### src/rtl/segment_reader.sv
// -----------------------------------------------------------------------------
// segment_reader
//   Snoops a multiplexed 4-digit 7-segment display and rebuilds the shown
//   number. Each {sel,seg} pair must be stable for STABLE_CYCLES consecutive
//   samples before it is accepted. An accepted legal digit on a one-hot slot
//   is written into that slot's buffer. Once all four slots have been seen,
//   the buffer is presented as a frame with a valid/ready handshake. Illegal
//   select or segment patterns raise sticky error flags.
//
// Ports
//   clk          in   1   rising-edge clock
//   reset        in   1   synchronous active-high reset
//   sel          in   4   one-hot digit position (4'b0000 = blanking)
//   seg          in   7   segment lines, seg[0]=A .. seg[6]=G
//   frame_ready  in   1   consumer accepts the frame while frame_valid is high
//   clear_err    in   1   pulse that clears both sticky error flags
//   frame        out  16  frame[4i+3:4i] = slot i, bit-reversed digit code
//   frame_valid  out  1   frame holds a complete frame
//   seg_err      out  1   sticky: illegal segment pattern accepted
//   sel_err      out  1   sticky: non-zero, non-one-hot select accepted
// -----------------------------------------------------------------------------
module segment_reader #(
  parameter int unsigned STABLE_CYCLES = 4
) (
  input  logic        clk,
  input  logic        reset,
  input  logic [3:0]  sel,
  input  logic [6:0]  seg,
  input  logic        frame_ready,
  input  logic        clear_err,
  output logic [15:0] frame,
  output logic        frame_valid,
  output logic        seg_err,
  output logic        sel_err
);

  localparam logic [0:0] ST_COLLECT = 1'b0;
  localparam logic [0:0] ST_HOLD    = 1'b1;
  localparam logic [3:0] RUN_MAX    = STABLE_CYCLES[3:0];

  // True when exactly one select line is high.
  function automatic logic sel_is_onehot(input logic [3:0] s);
    return (s != 4'd0) && ((s & (s - 4'd1)) == 4'd0);
  endfunction

  // Slot index of a one-hot select; only meaningful when sel_is_onehot().
  function automatic logic [1:0] sel_to_index(input logic [3:0] s);
    logic [1:0] idx;
    case (s)
      4'b0001: idx = 2'd0;
      4'b0010: idx = 2'd1;
      4'b0100: idx = 2'd2;
      4'b1000: idx = 2'd3;
      default: idx = 2'd0;
    endcase
    return idx;
  endfunction

  // Segment pattern -> {legal, nibble}. The nibble carries the digit with its
  // bit order reversed (bit 0 has weight 8), matching the frame encoding.
  function automatic logic [4:0] decode_seg(input logic [6:0] p);
    logic [3:0] d;
    logic       ok;
    ok = 1'b1;
    case (p)
      7'b0111111: d = 4'd0;
      7'b0000110: d = 4'd1;
      7'b1011011: d = 4'd2;
      7'b1001111: d = 4'd3;
      7'b1100110: d = 4'd4;
      7'b1101101: d = 4'd5;
      7'b1111101: d = 4'd6;
      7'b0000111: d = 4'd7;
      7'b1111111: d = 4'd8;
      7'b1101111: d = 4'd9;
      default: begin
        d  = 4'd0;
        ok = 1'b0;
      end
    endcase
    return {ok, d[0], d[1], d[2], d[3]};
  endfunction

  logic [10:0]     sample_q, sample_d;
  logic [3:0]      run_q, run_d;
  logic [3:0][3:0] slots_q, slots_d;
  logic [3:0]      seen_q, seen_d;
  logic [0:0]      state_q, state_d;
  logic [15:0]     frame_q, frame_d;
  logic            frame_valid_q, frame_valid_d;
  logic            seg_err_q, seg_err_d;
  logic            sel_err_q, sel_err_d;

  logic            accept_s;
  logic            onehot_s;
  logic [1:0]      idx_s;
  logic [4:0]      dec_s;
  logic            slot_wr_s;
  logic            sel_bad_s;
  logic            seg_bad_s;

  // Stability filter: run length of identical samples, accept once per run.
  always_comb begin
    sample_d = {sel, seg};
    if (sample_d == sample_q) begin
      if (run_q == RUN_MAX) begin
        run_d = run_q;
      end else begin
        run_d = run_q + 4'd1;
      end
    end else begin
      run_d = 4'd1;
    end
    // Fires only on the transition into saturation, so a long hold
    // produces a single accept.
    accept_s = (run_d == RUN_MAX) && (run_q != RUN_MAX);
  end

  // Classify the accepted sample.
  always_comb begin
    onehot_s  = sel_is_onehot(sel);
    idx_s     = sel_to_index(sel);
    dec_s     = decode_seg(seg);
    slot_wr_s = accept_s && onehot_s && dec_s[4];
    sel_bad_s = accept_s && (sel != 4'd0) && !onehot_s;
    seg_bad_s = accept_s && onehot_s && !dec_s[4];
  end

  // Slot buffer, seen mask and frame handshake state machine.
  always_comb begin
    slots_d       = slots_q;
    seen_d        = seen_q;
    state_d       = state_q;
    frame_d       = frame_q;
    frame_valid_d = frame_valid_q;

    case (state_q)
      ST_COLLECT: begin
        if (seen_q == 4'hF) begin
          // Frame takes the slot values from before any same-cycle write.
          frame_d       = slots_q;
          frame_valid_d = 1'b1;
          seen_d        = 4'h0;
          state_d       = ST_HOLD;
        end else begin
          state_d = ST_COLLECT;
        end
      end
      ST_HOLD: begin
        if (frame_ready) begin
          frame_valid_d = 1'b0;
          state_d       = ST_COLLECT;
        end else begin
          state_d = ST_HOLD;
        end
      end
      default: begin
        frame_valid_d = 1'b0;
        state_d       = ST_COLLECT;
      end
    endcase

    // Applied after the frame-launch clear so a same-cycle digit is kept.
    if (slot_wr_s) begin
      slots_d[idx_s] = dec_s[3:0];
      seen_d[idx_s]  = 1'b1;
    end else begin
      slots_d = slots_d;
    end
  end

  // Sticky error flags; clear_err wins over a same-cycle set.
  always_comb begin
    if (clear_err) begin
      sel_err_d = 1'b0;
      seg_err_d = 1'b0;
    end else begin
      sel_err_d = sel_err_q | sel_bad_s;
      seg_err_d = seg_err_q | seg_bad_s;
    end
  end

  // State registers with synchronous reset.
  always_ff @(posedge clk) begin
    if (reset) begin
      sample_q      <= 11'd0;
      run_q         <= 4'd0;
      slots_q       <= '0;
      seen_q        <= 4'd0;
      state_q       <= ST_COLLECT;
      frame_q       <= 16'h0000;
      frame_valid_q <= 1'b0;
      seg_err_q     <= 1'b0;
      sel_err_q     <= 1'b0;
    end else begin
      sample_q      <= sample_d;
      run_q         <= run_d;
      slots_q       <= slots_d;
      seen_q        <= seen_d;
      state_q       <= state_d;
      frame_q       <= frame_d;
      frame_valid_q <= frame_valid_d;
      seg_err_q     <= seg_err_d;
      sel_err_q     <= sel_err_d;
    end
  end

  assign frame       = frame_q;
  assign frame_valid = frame_valid_q;
  assign seg_err     = seg_err_q;
  assign sel_err     = sel_err_q;

endmodule
### config.mk
export PLATFORM = ihp-sg13g2
export DESIGN_NAME = segment_reader
export DESIGN_NICKNAME = d
export VERILOG_FILES = /design/src/rtl/segment_reader.sv
export SDC_FILE = /design/constraint.sdc
export NUM_CORES = 1
export LEC_CHECK = 0
export BUFFER_PORTS_ARGS = -buffer_cell sg13g2_buf_4
export CAP_MARGIN = 15
export CORE_MARGIN = 24
export CORE_UTILIZATION = 58
export DETAILED_ROUTE_END_ITERATION = 7
export HOLD_SLACK_MARGIN = 0.08
export PLACE_DENSITY = 0.8
export SYNTH_ARGS = -nofsm -noshare
export SYNTH_HDL_FRONTEND = slang
export SYNTH_SLANG_ARGS = --single-unit
### constraint.sdc
create_clock -name clk -period 3.6 [get_ports clk]
set_clock_uncertainty 0.05 [all_clocks]
set_input_delay 0.54 -clock clk [delete_from_list [all_inputs] [get_ports clk]]
set_output_delay 0.54 -clock clk [all_outputs]
set_load 0.01 [all_outputs]
### Yosys cells after proc, flatten, opt, wreduce, memory -nomap -nowiden

Index checks and enable logic that the tools add are counted.

| word-level totals | value |
|---|---|
| input bits | 15 |
| register bits after elaboration | 55 |
| output and inout port bits | 19 |

| operators by class | value |
|---|---|
| reduce and logical (&&, ||, !) cells | 16 |
| equal/unequal tests | 20 |
| $add $sub $neg | 2 |
| bitwise operators | 5 |
| multiplexer cells | 19 |
| $lt $le $gt $ge | 2 |

Operators with widths:

| cell | count |
|---|---|
| $eq A7 B7 Y1 const B | 7 |
| $pmux W4 S9 | 1 |
| $mux W4 | 6 |
| $bwmux W16 | 1 |
| $eq A7 B3 Y1 const B | 2 |
| $eq A4 B3 Y1 const B | 3 |
| $eq A11 B11 Y1 | 1 |
| $reduce_or A10 Y1 | 1 |
| $demux W4 S2 | 1 |
| $eq A4 B4 Y1 const B | 2 |
| $logic_and A1 B1 Y1 | 8 |
| $eq A7 B6 Y1 const B | 1 |
| $mux W1 | 6 |
| $pmux W2 S3 | 1 |
| $add A4 B1 Y4 const B | 1 |
| $and A4 B4 Y4 | 1 |
| $eq A4 B2 Y1 const B | 1 |
| $logic_not A4 Y1 | 1 |
| $ne A2 B2 Y1 const B | 2 |
| $ne A4 B3 Y1 const B | 1 |
| $or A4 B4 Y4 | 1 |
| $pmux W1 S2 | 2 |
| $reduce_and A2 Y1 | 2 |
| $reduce_bool A4 Y1 | 1 |
| other kinds (8) | 10 |

### Depth between registers and ports, before layout

Gate-level depths: netlist of the first run.

| logic depth | value |
|---|---|
| depth after elaboration | 8 |
| mapped depth | 7 |

### Worst setup path after synthesis of the first run

Ideal clock, no wire load.

| path | value |
|---|---|
| kind | in2reg |
| from | in seg[5] |
| to | reg slots_q[10] (netlist name) |
| required time | 3.432 ns |
| slack | 1.862 ns |
| stages | 7 |
| arrival | 1.570 ns |
| setup time | 0.118 ns |
| path through | buf_8 xnor2_1 nand3_1 nor4_2 and3_2 nand4_1 mux2_1 |

| on the way | value |
|---|---|
| word-level cells in the longest chain between the ends | 6 |
| elaborated cells between the ends (all ways) | 20 |

Ends and longest elaborated chain:

| what | line | text |
|---|---|---|
| start, declared | 28 | `input logic [6:0] seg,` |
| $eq A11 B11 Y1 | 105 | `if (sample_d == sample_q) begin` |
| $mux W4 | 105 |  |
| $eq A4 B3 Y1 | 116 | `accept_s = (run_d == RUN_MAX) && (run_q != RUN_MAX);` |
| $logic_and A1 B1 Y1 | 116 |  |
| $logic_and A1 B1 Y1 (2 in series) | 124 | `slot_wr_s = accept_s && onehot_s && dec_s[4];` |
| end signal, assigned | 198 | `slots_q <= slots_d;` |
| end, declared | 86 | `logic [3:0][3:0] slots_q, slots_d;` |

Parallel ways exist; a longest one is shown, timed or not.
A chain may end at the register's enable or synchronous reset.

### Final worst setup path of the first run

| path | value |
|---|---|
| from | in seg[6] |
| to | reg slots_q[8] (netlist name) |

The elaborated chain is that of the path after synthesis.

==> results of run 1 <==
routing by layer:
layer,wire length (um),vias up,GRT usage,share of wire
Metal3,3040,48,0.0838,0.40
Metal1,-,1103,-,-
Metal5,0,-,0,0
Metal2,4240,821,0.155,0.56
Metal4,290,0,0,0.038
cell type report:
cell class	count	area [um2]	area share
Tie cell	55	399	0.0684
Sequential cell	55	2690	0.462
Clock inverter	1	5.44	0.000933
Inverter	6	32.7	0.00560
Clock buffer	9	131	0.0224
Multi-Input combinational cell	201	1990	0.341
Timing Repair Buffer	47	581	0.0995
logic make-up (layout without fill, tap and decap cells):
kind of cell,count (synthesis),after routing
AND/OR/NAND/NOR,127,127
flip-flops,55,55
AO/OA/AOI/OAI,46,46
buffers and inverters,21,63
XOR/XNOR,16,16
multiplexers,12,12
other,1,55
worst paths after layout:
path	startpoint	to	slack (ns)
min	slots_q[4]	frame[4]	0.24
max reg2reg	sample_q[6]	slots_q[8]	2.10
min reg2reg	slots_q[4]	frame[4]	0.24
max	seg[6]	slots_q[8]	1.90
sequential cells by signal, summed over array words and instances (netlist names):
signal,flops
seen_q,4
sel_err,1
frame_valid,1
slots_q,16
sample_q,11
state_q,1
run_q,4
frame,16
seg_err,1
tightest hold or removal path, cell delays in order (launching register included):
cell and delay [ns]:
dfrbpq_1 0.18, nand2_1 0.03, a21oi_1 0.05
cells in the mapped netlist (5+ instances only):
library cell,count
nor2b_1,29
mux2_1,12
inv_1,6
o21ai_1,12
xnor2_1,13
nand2_1,48
buf_8,5
a21oi_1,30
nor2_1,10
buf_1,7
dfrbpq_1,55
and2_1,6
nand3b_1,8
nor3_1,5
power by group through the flow:
stage	Clock [mW]	Sequential, mW	Combinational [mW]
after floorplan	0	0.842	0.0408
after global placement	0	0.842	0.0529
after detailed placement	0	0.842	0.0537
after CTS	0.224	0.830	0.0538
after global routing	0.250	0.829	0.0618
final	0.215	0.831	0.0547
==> run summary, run 1 <==
* Filler Cells Inserted: 380
* Crit path arrival time: 1.77 ns
* highest attainable clock frequency: 588 MHz
* cell depth of the worst min-delay path: 2
* DR iter-0 viols: 167
* detailed-router iteration count before antenna repair: 4
* die boundary width: 140 um
* TNS Setup: 0 ns
* Clock Latency Late Sink: 0.24 ns
* Max Fanout on Critical Path: 8
* combinational cell fraction of total power: 0.050
* minimum clock period: 1.70 ns
* DP HPWL: 6130 um
* cell breakdown of the critical path: buf_4 > buf_1 > nand2_1 > nor4_1 > or3_2 > nand4_1 > mux2_1
* setup violation total in the final timing report: 0
* main area contributors after synthesis: dfrbpq_1 55%, nand2_1 7.1%, a21oi_1 5.5%
* slowest stage delay, CP: 0.27 ns
* Crit. path cell count: 7
* CTS tree: done
* library cell with the largest summed area after synthesis: dfrbpq_1
* startpoint kind of the worst setup timing path: input pin
* number of distinct library cell variants in the gate-level netlist after synthesis: 30
* detail-routed net length per standard cell: 20.2 um
* area of all placed cells without fillers: 5830 um2
* area of the die: 19700 um2
* post-DR vias/cell: 5.27
* sequential fraction of design power: 0.755
* final worst path period share: 0.473
* number of input and output port buffers inserted: 33
* multiplexer share of the synthesized area: 0.0441
* switching part of the total power: 0.142
* simple logic cell fraction of the synthesized area: 0.225
* largest family of logic cells by synthesized area: simple AND/OR/NAND/NOR gates
* pins over their fanout limit: 0
* worst-margin pin slew: 0.390 ns
* initial standard-cell utilization of the core: 0.616
* Post-Syn Area: 4940 um2
* result of the run: complete, no violations
* commonest cells after routing, fill and taps aside: 55 x dfrbpq_1, 55 x tiehi, 48 x nand2_1
* peak supply drop: 0.00238 V
* total routing usage reported by global routing: 0.0575
* Inserted Diodes: 0
* hold slack: 0.244 ns
* number of placement rows: 23
* Longest Clk Path Bufs: 2
* final wirelength: 7570 um
* portion of the post-synthesis area used by sequential elements: 0.546
* count of nets left with antenna violations after detail routing: 0
* setup repair after global routing missed its margin: no
* Final Core Density: 0.728
* predominant post-synthesis flop cell: dfrbpq_1
* residual DRC count: 0
* worst min path class: reg2reg
* final setup slack of the worst path: 1.90 ns
* top cell type's share of synthesized area: 0.546
* Design Power: 1.10 mW
* # Taps: 0
* Placed Cells incl. Taps: 364
* Yosys warnings: 1
* # Max-Cap Violations: 0
* synthesized instance count: 278
* cell chosen for the clock root: buf_4
* Die Y-Extent: 140 um
* post-CTS resize count: 0
* register clock-pin slew on the reported worst setup and hold paths: 0.05 ns
* P&R area growth vs syn: 18.2%
* Compound-Gate Fraction of Synth Area: 0.0871
* number of global-route vias before repair: 2045
* placer's final routability congestion estimate: 0.500
* total setup buffers inserted after CTS: 0
* maximum number of pins on one net before global-route repair: 9
* final hold viol count: 0
* clock sink count: 55
* CP max stage cell: nand4_1
* synthesis-stage register bit count: 55
* first-pass GRT wire length: 12700 um
* count of non-filler cells in the finished layout: 374
* Largest delay share family, worst path: simple AND/OR/NAND/NOR gates
* internal portion of total power: 0.945 mW
* count of H-tree levels built during CTS: 3
* worst slack, placed: 1.68 ns
* area after detailed placement: 5700 um2
* net load switching power: 0.156 mW
* number of cell instances on the worst register-to-register path: 6
* mean instance size in the synthesized netlist: 17.8 um2
* relative slew slack: 0.844
* power per unit of standard cell area: 189 nW/um2
* total core area: 8010 um2
* Crit. End Element: flop
* Inserted Clock Buffers: 9
* nets@finish: 390
* count of buffering cells on the critical path with inverters included: 2
* XOR/XNOR Fraction of Synth Area: 0.0470
* number of I/O pins: 34
* part of the total power dissipated in the clock network: 0.196
* residual overflow from global routing: 0
* critical path type: in2reg
* Hold-fix buffers, CTS: 0
* share of post-route cells with drive strength above 1: 0.123
* number of antenna violations at the first check in global routing: 0
* total via count after detailed routing: 1972
* number of slew-limit violations in the final report: 0
* leakage dissipation: 164 nW
* Required @ worst endpoint: 3.67 ns
No activity file was read; power rests on OpenSTA's default activity.
==> run 2, diff against run 1 <==
- clock period: 3.6 -> 1.74 ns (I/O delays scaled with it)
==> run summary, run 2 (synthesis gave the netlist of run 1 again) <==
* total routing usage reported by global routing: 0.0566, -0.000973
* critical path type: in2reg
* worst slack, placed: 0.0669 ns, -1.62 ns
* count of non-filler cells in the finished layout: 374, unchanged
* DR iter-0 viols: 94, -44%
* Die Y-Extent: 140 um, unchanged
* final wirelength: 7480 um, -1.2%
* Clock Latency Late Sink: 0.23 ns, about the same
* total core area: 8010 um2, unchanged
* # Max-Cap Violations: 0, unchanged
* startpoint kind of the worst setup timing path: input pin
* detail-routed net length per standard cell: 20.0 um, -1.2%
* Largest delay share family, worst path: simple AND/OR/NAND/NOR gates
* P&R area growth vs syn: 18.2%, unchanged
* Max Fanout on Critical Path: 8, unchanged
* cell chosen for the clock root: buf_4
* cell depth of the worst min-delay path: 2, unchanged
* peak supply drop: 0.00420 V, +77%
* Inserted Clock Buffers: 9, unchanged
* placer's final routability congestion estimate: 0.498, -0.36%
* residual DRC count: 0, unchanged
* first-pass GRT wire length: 12300 um, -2.6%
* # Taps: 0, unchanged
* worst hold path endpoint: frame[5]
* cell breakdown of the critical path: buf_4 > buf_1 > nand2_1 > nor4_1 > or3_2 > nand4_1 > mux2_1
* Longest Clk Path Bufs: 2, unchanged
* nets@finish: 390, unchanged
* register-to-register setup slack: 0.27 ns, -1.83 ns
* result of the run: complete, no violations
* total setup buffers inserted after CTS: 0, unchanged
* Crit path arrival time: 1.55 ns, -0.22 ns
* initial standard-cell utilization of the core: 0.616, unchanged
* Worst Min Path Start: reset
* Crit. End Element: flop
* number of cell instances on the worst register-to-register path: 6, unchanged
* leakage dissipation: 164 nW, +0.24%
* Placed Cells incl. Taps: 364, unchanged
* setup violation total in the final timing report: 0, unchanged
* TNS Setup: 0 ns, unchanged
* final worst path period share: 0.852
* die boundary width: 140 um, unchanged
* Filler Cells Inserted: 385, +1.3%
* Hold-fix buffers, CTS: 0, unchanged
* number of input and output port buffers inserted: 33, unchanged
* DP HPWL: 5970 um, -2.6%
* number of I/O pins: 34, unchanged
* number of slew-limit violations in the final report: 0, unchanged
* minimum clock period: 1.48 ns
* relative slew slack: 0.862, +0.0173
* end of the worst register-to-register path: slots_q[8]
* worst min path class: in2reg
* post-CTS resize count: 0, unchanged
* Required @ worst endpoint: 1.81 ns, -1.86 ns
* origin of the worst setup path: seg[6]
* total via count after detailed routing: 1958, -0.71%
* maximum number of pins on one net before global-route repair: 9, unchanged
* residual overflow from global routing: 0, unchanged
* detailed-router iteration count before antenna repair: 4, unchanged
* Inserted Diodes: 0, unchanged
* final setup slack of the worst path: 0.257 ns, -1.64 ns
* count of nets left with antenna violations after detail routing: 0, unchanged
* share of post-route cells with drive strength above 1: 0.123, unchanged
* post-DR vias/cell: 5.24, -0.71%
* setup repair after global routing missed its margin: no
* area of the die: 19700 um2, unchanged
* worst-margin pin slew: 0.347 ns, -0.0434 ns
* number of placement rows: 23, unchanged
* register clock-pin slew on the reported worst setup and hold paths: 0.05 ns, about the same
* count of H-tree levels built during CTS: 3, unchanged
* count of buffering cells on the critical path with inverters included: 2, unchanged
* CP max stage cell: nor4_1
* commonest cells after routing, fill and taps aside: 55 x dfrbpq_1, 55 x tiehi, 48 x nand2_1
* clock sink count: 55, unchanged
* pins over their fanout limit: 0, unchanged
* number of antenna violations at the first check in global routing: 0, unchanged
* Design Power: 2.27 mW, +110%
* Reg2Reg Launch Point: sample_q[9]
* final hold viol count: 0, unchanged
* number of global-route vias before repair: 1984, -3.0%
* CTS tree: done
* highest attainable clock frequency: 674 MHz
* slowest stage delay, CP: 0.27 ns, about the same
* power per unit of standard cell area: 389 nW/um2, +110%
[run 2: worst register-to-register path, stage delays in order (launching register included)]
cell,delay [ns]
dfrbpq_1,0.18
xnor2_1,0.10
nand3_1,0.14
nor4_2,0.20
and3_2,0.21
nand4_1,0.27
mux2_1,0.19
[run 2: worst max path at each step]
stage	to	slack, ns	cells past startpoint
floorplan	slots_q[10]	0.28	7
global placement	slots_q[11]	0.15	7
detailed placement	slots_q[11]	0.07	7
CTS	slots_q[8]	0.27	6
finish	slots_q[8]	0.26	7
global route	slots_q[8]	0.18	6
[run 2: layer usage]
layer   up-vias  global-route usage  wire (um)
Metal5        -                   0          0
Metal3       26              0.0825       3130
Metal4        0                   0        160
Metal1     1105                   -          -
Metal2      827               0.152       4190
[run 2: stage by stage]
step,area (um2),hold slack [ns],utilization
floorplan,5330,0.216,-
global placement,5700,0.227,0.711
detailed placement,5700,0.231,0.711
CTS,5830,0.104,0.728
global route,5830,0.0942,0.728
finish,5830,0.113,0.728
[run 2: layout make-up]
type	instances	area [um2]	share of cell area
Timing Repair Buffer	47	581	0.0995
Multi-Input combinational cell	201	1990	0.341
Sequential cell	55	2690	0.462
Clock buffer	9	131	0.0224
Clock inverter	1	5.44	0.000933
Inverter	6	32.7	0.00560
Tie cell	55	399	0.0684
[run 2: power breakdown]
part,switching (mW),internal [mW]
clock network,0.246,0.192
registers,0.00366,1.72
logic,0.0657,0.0469
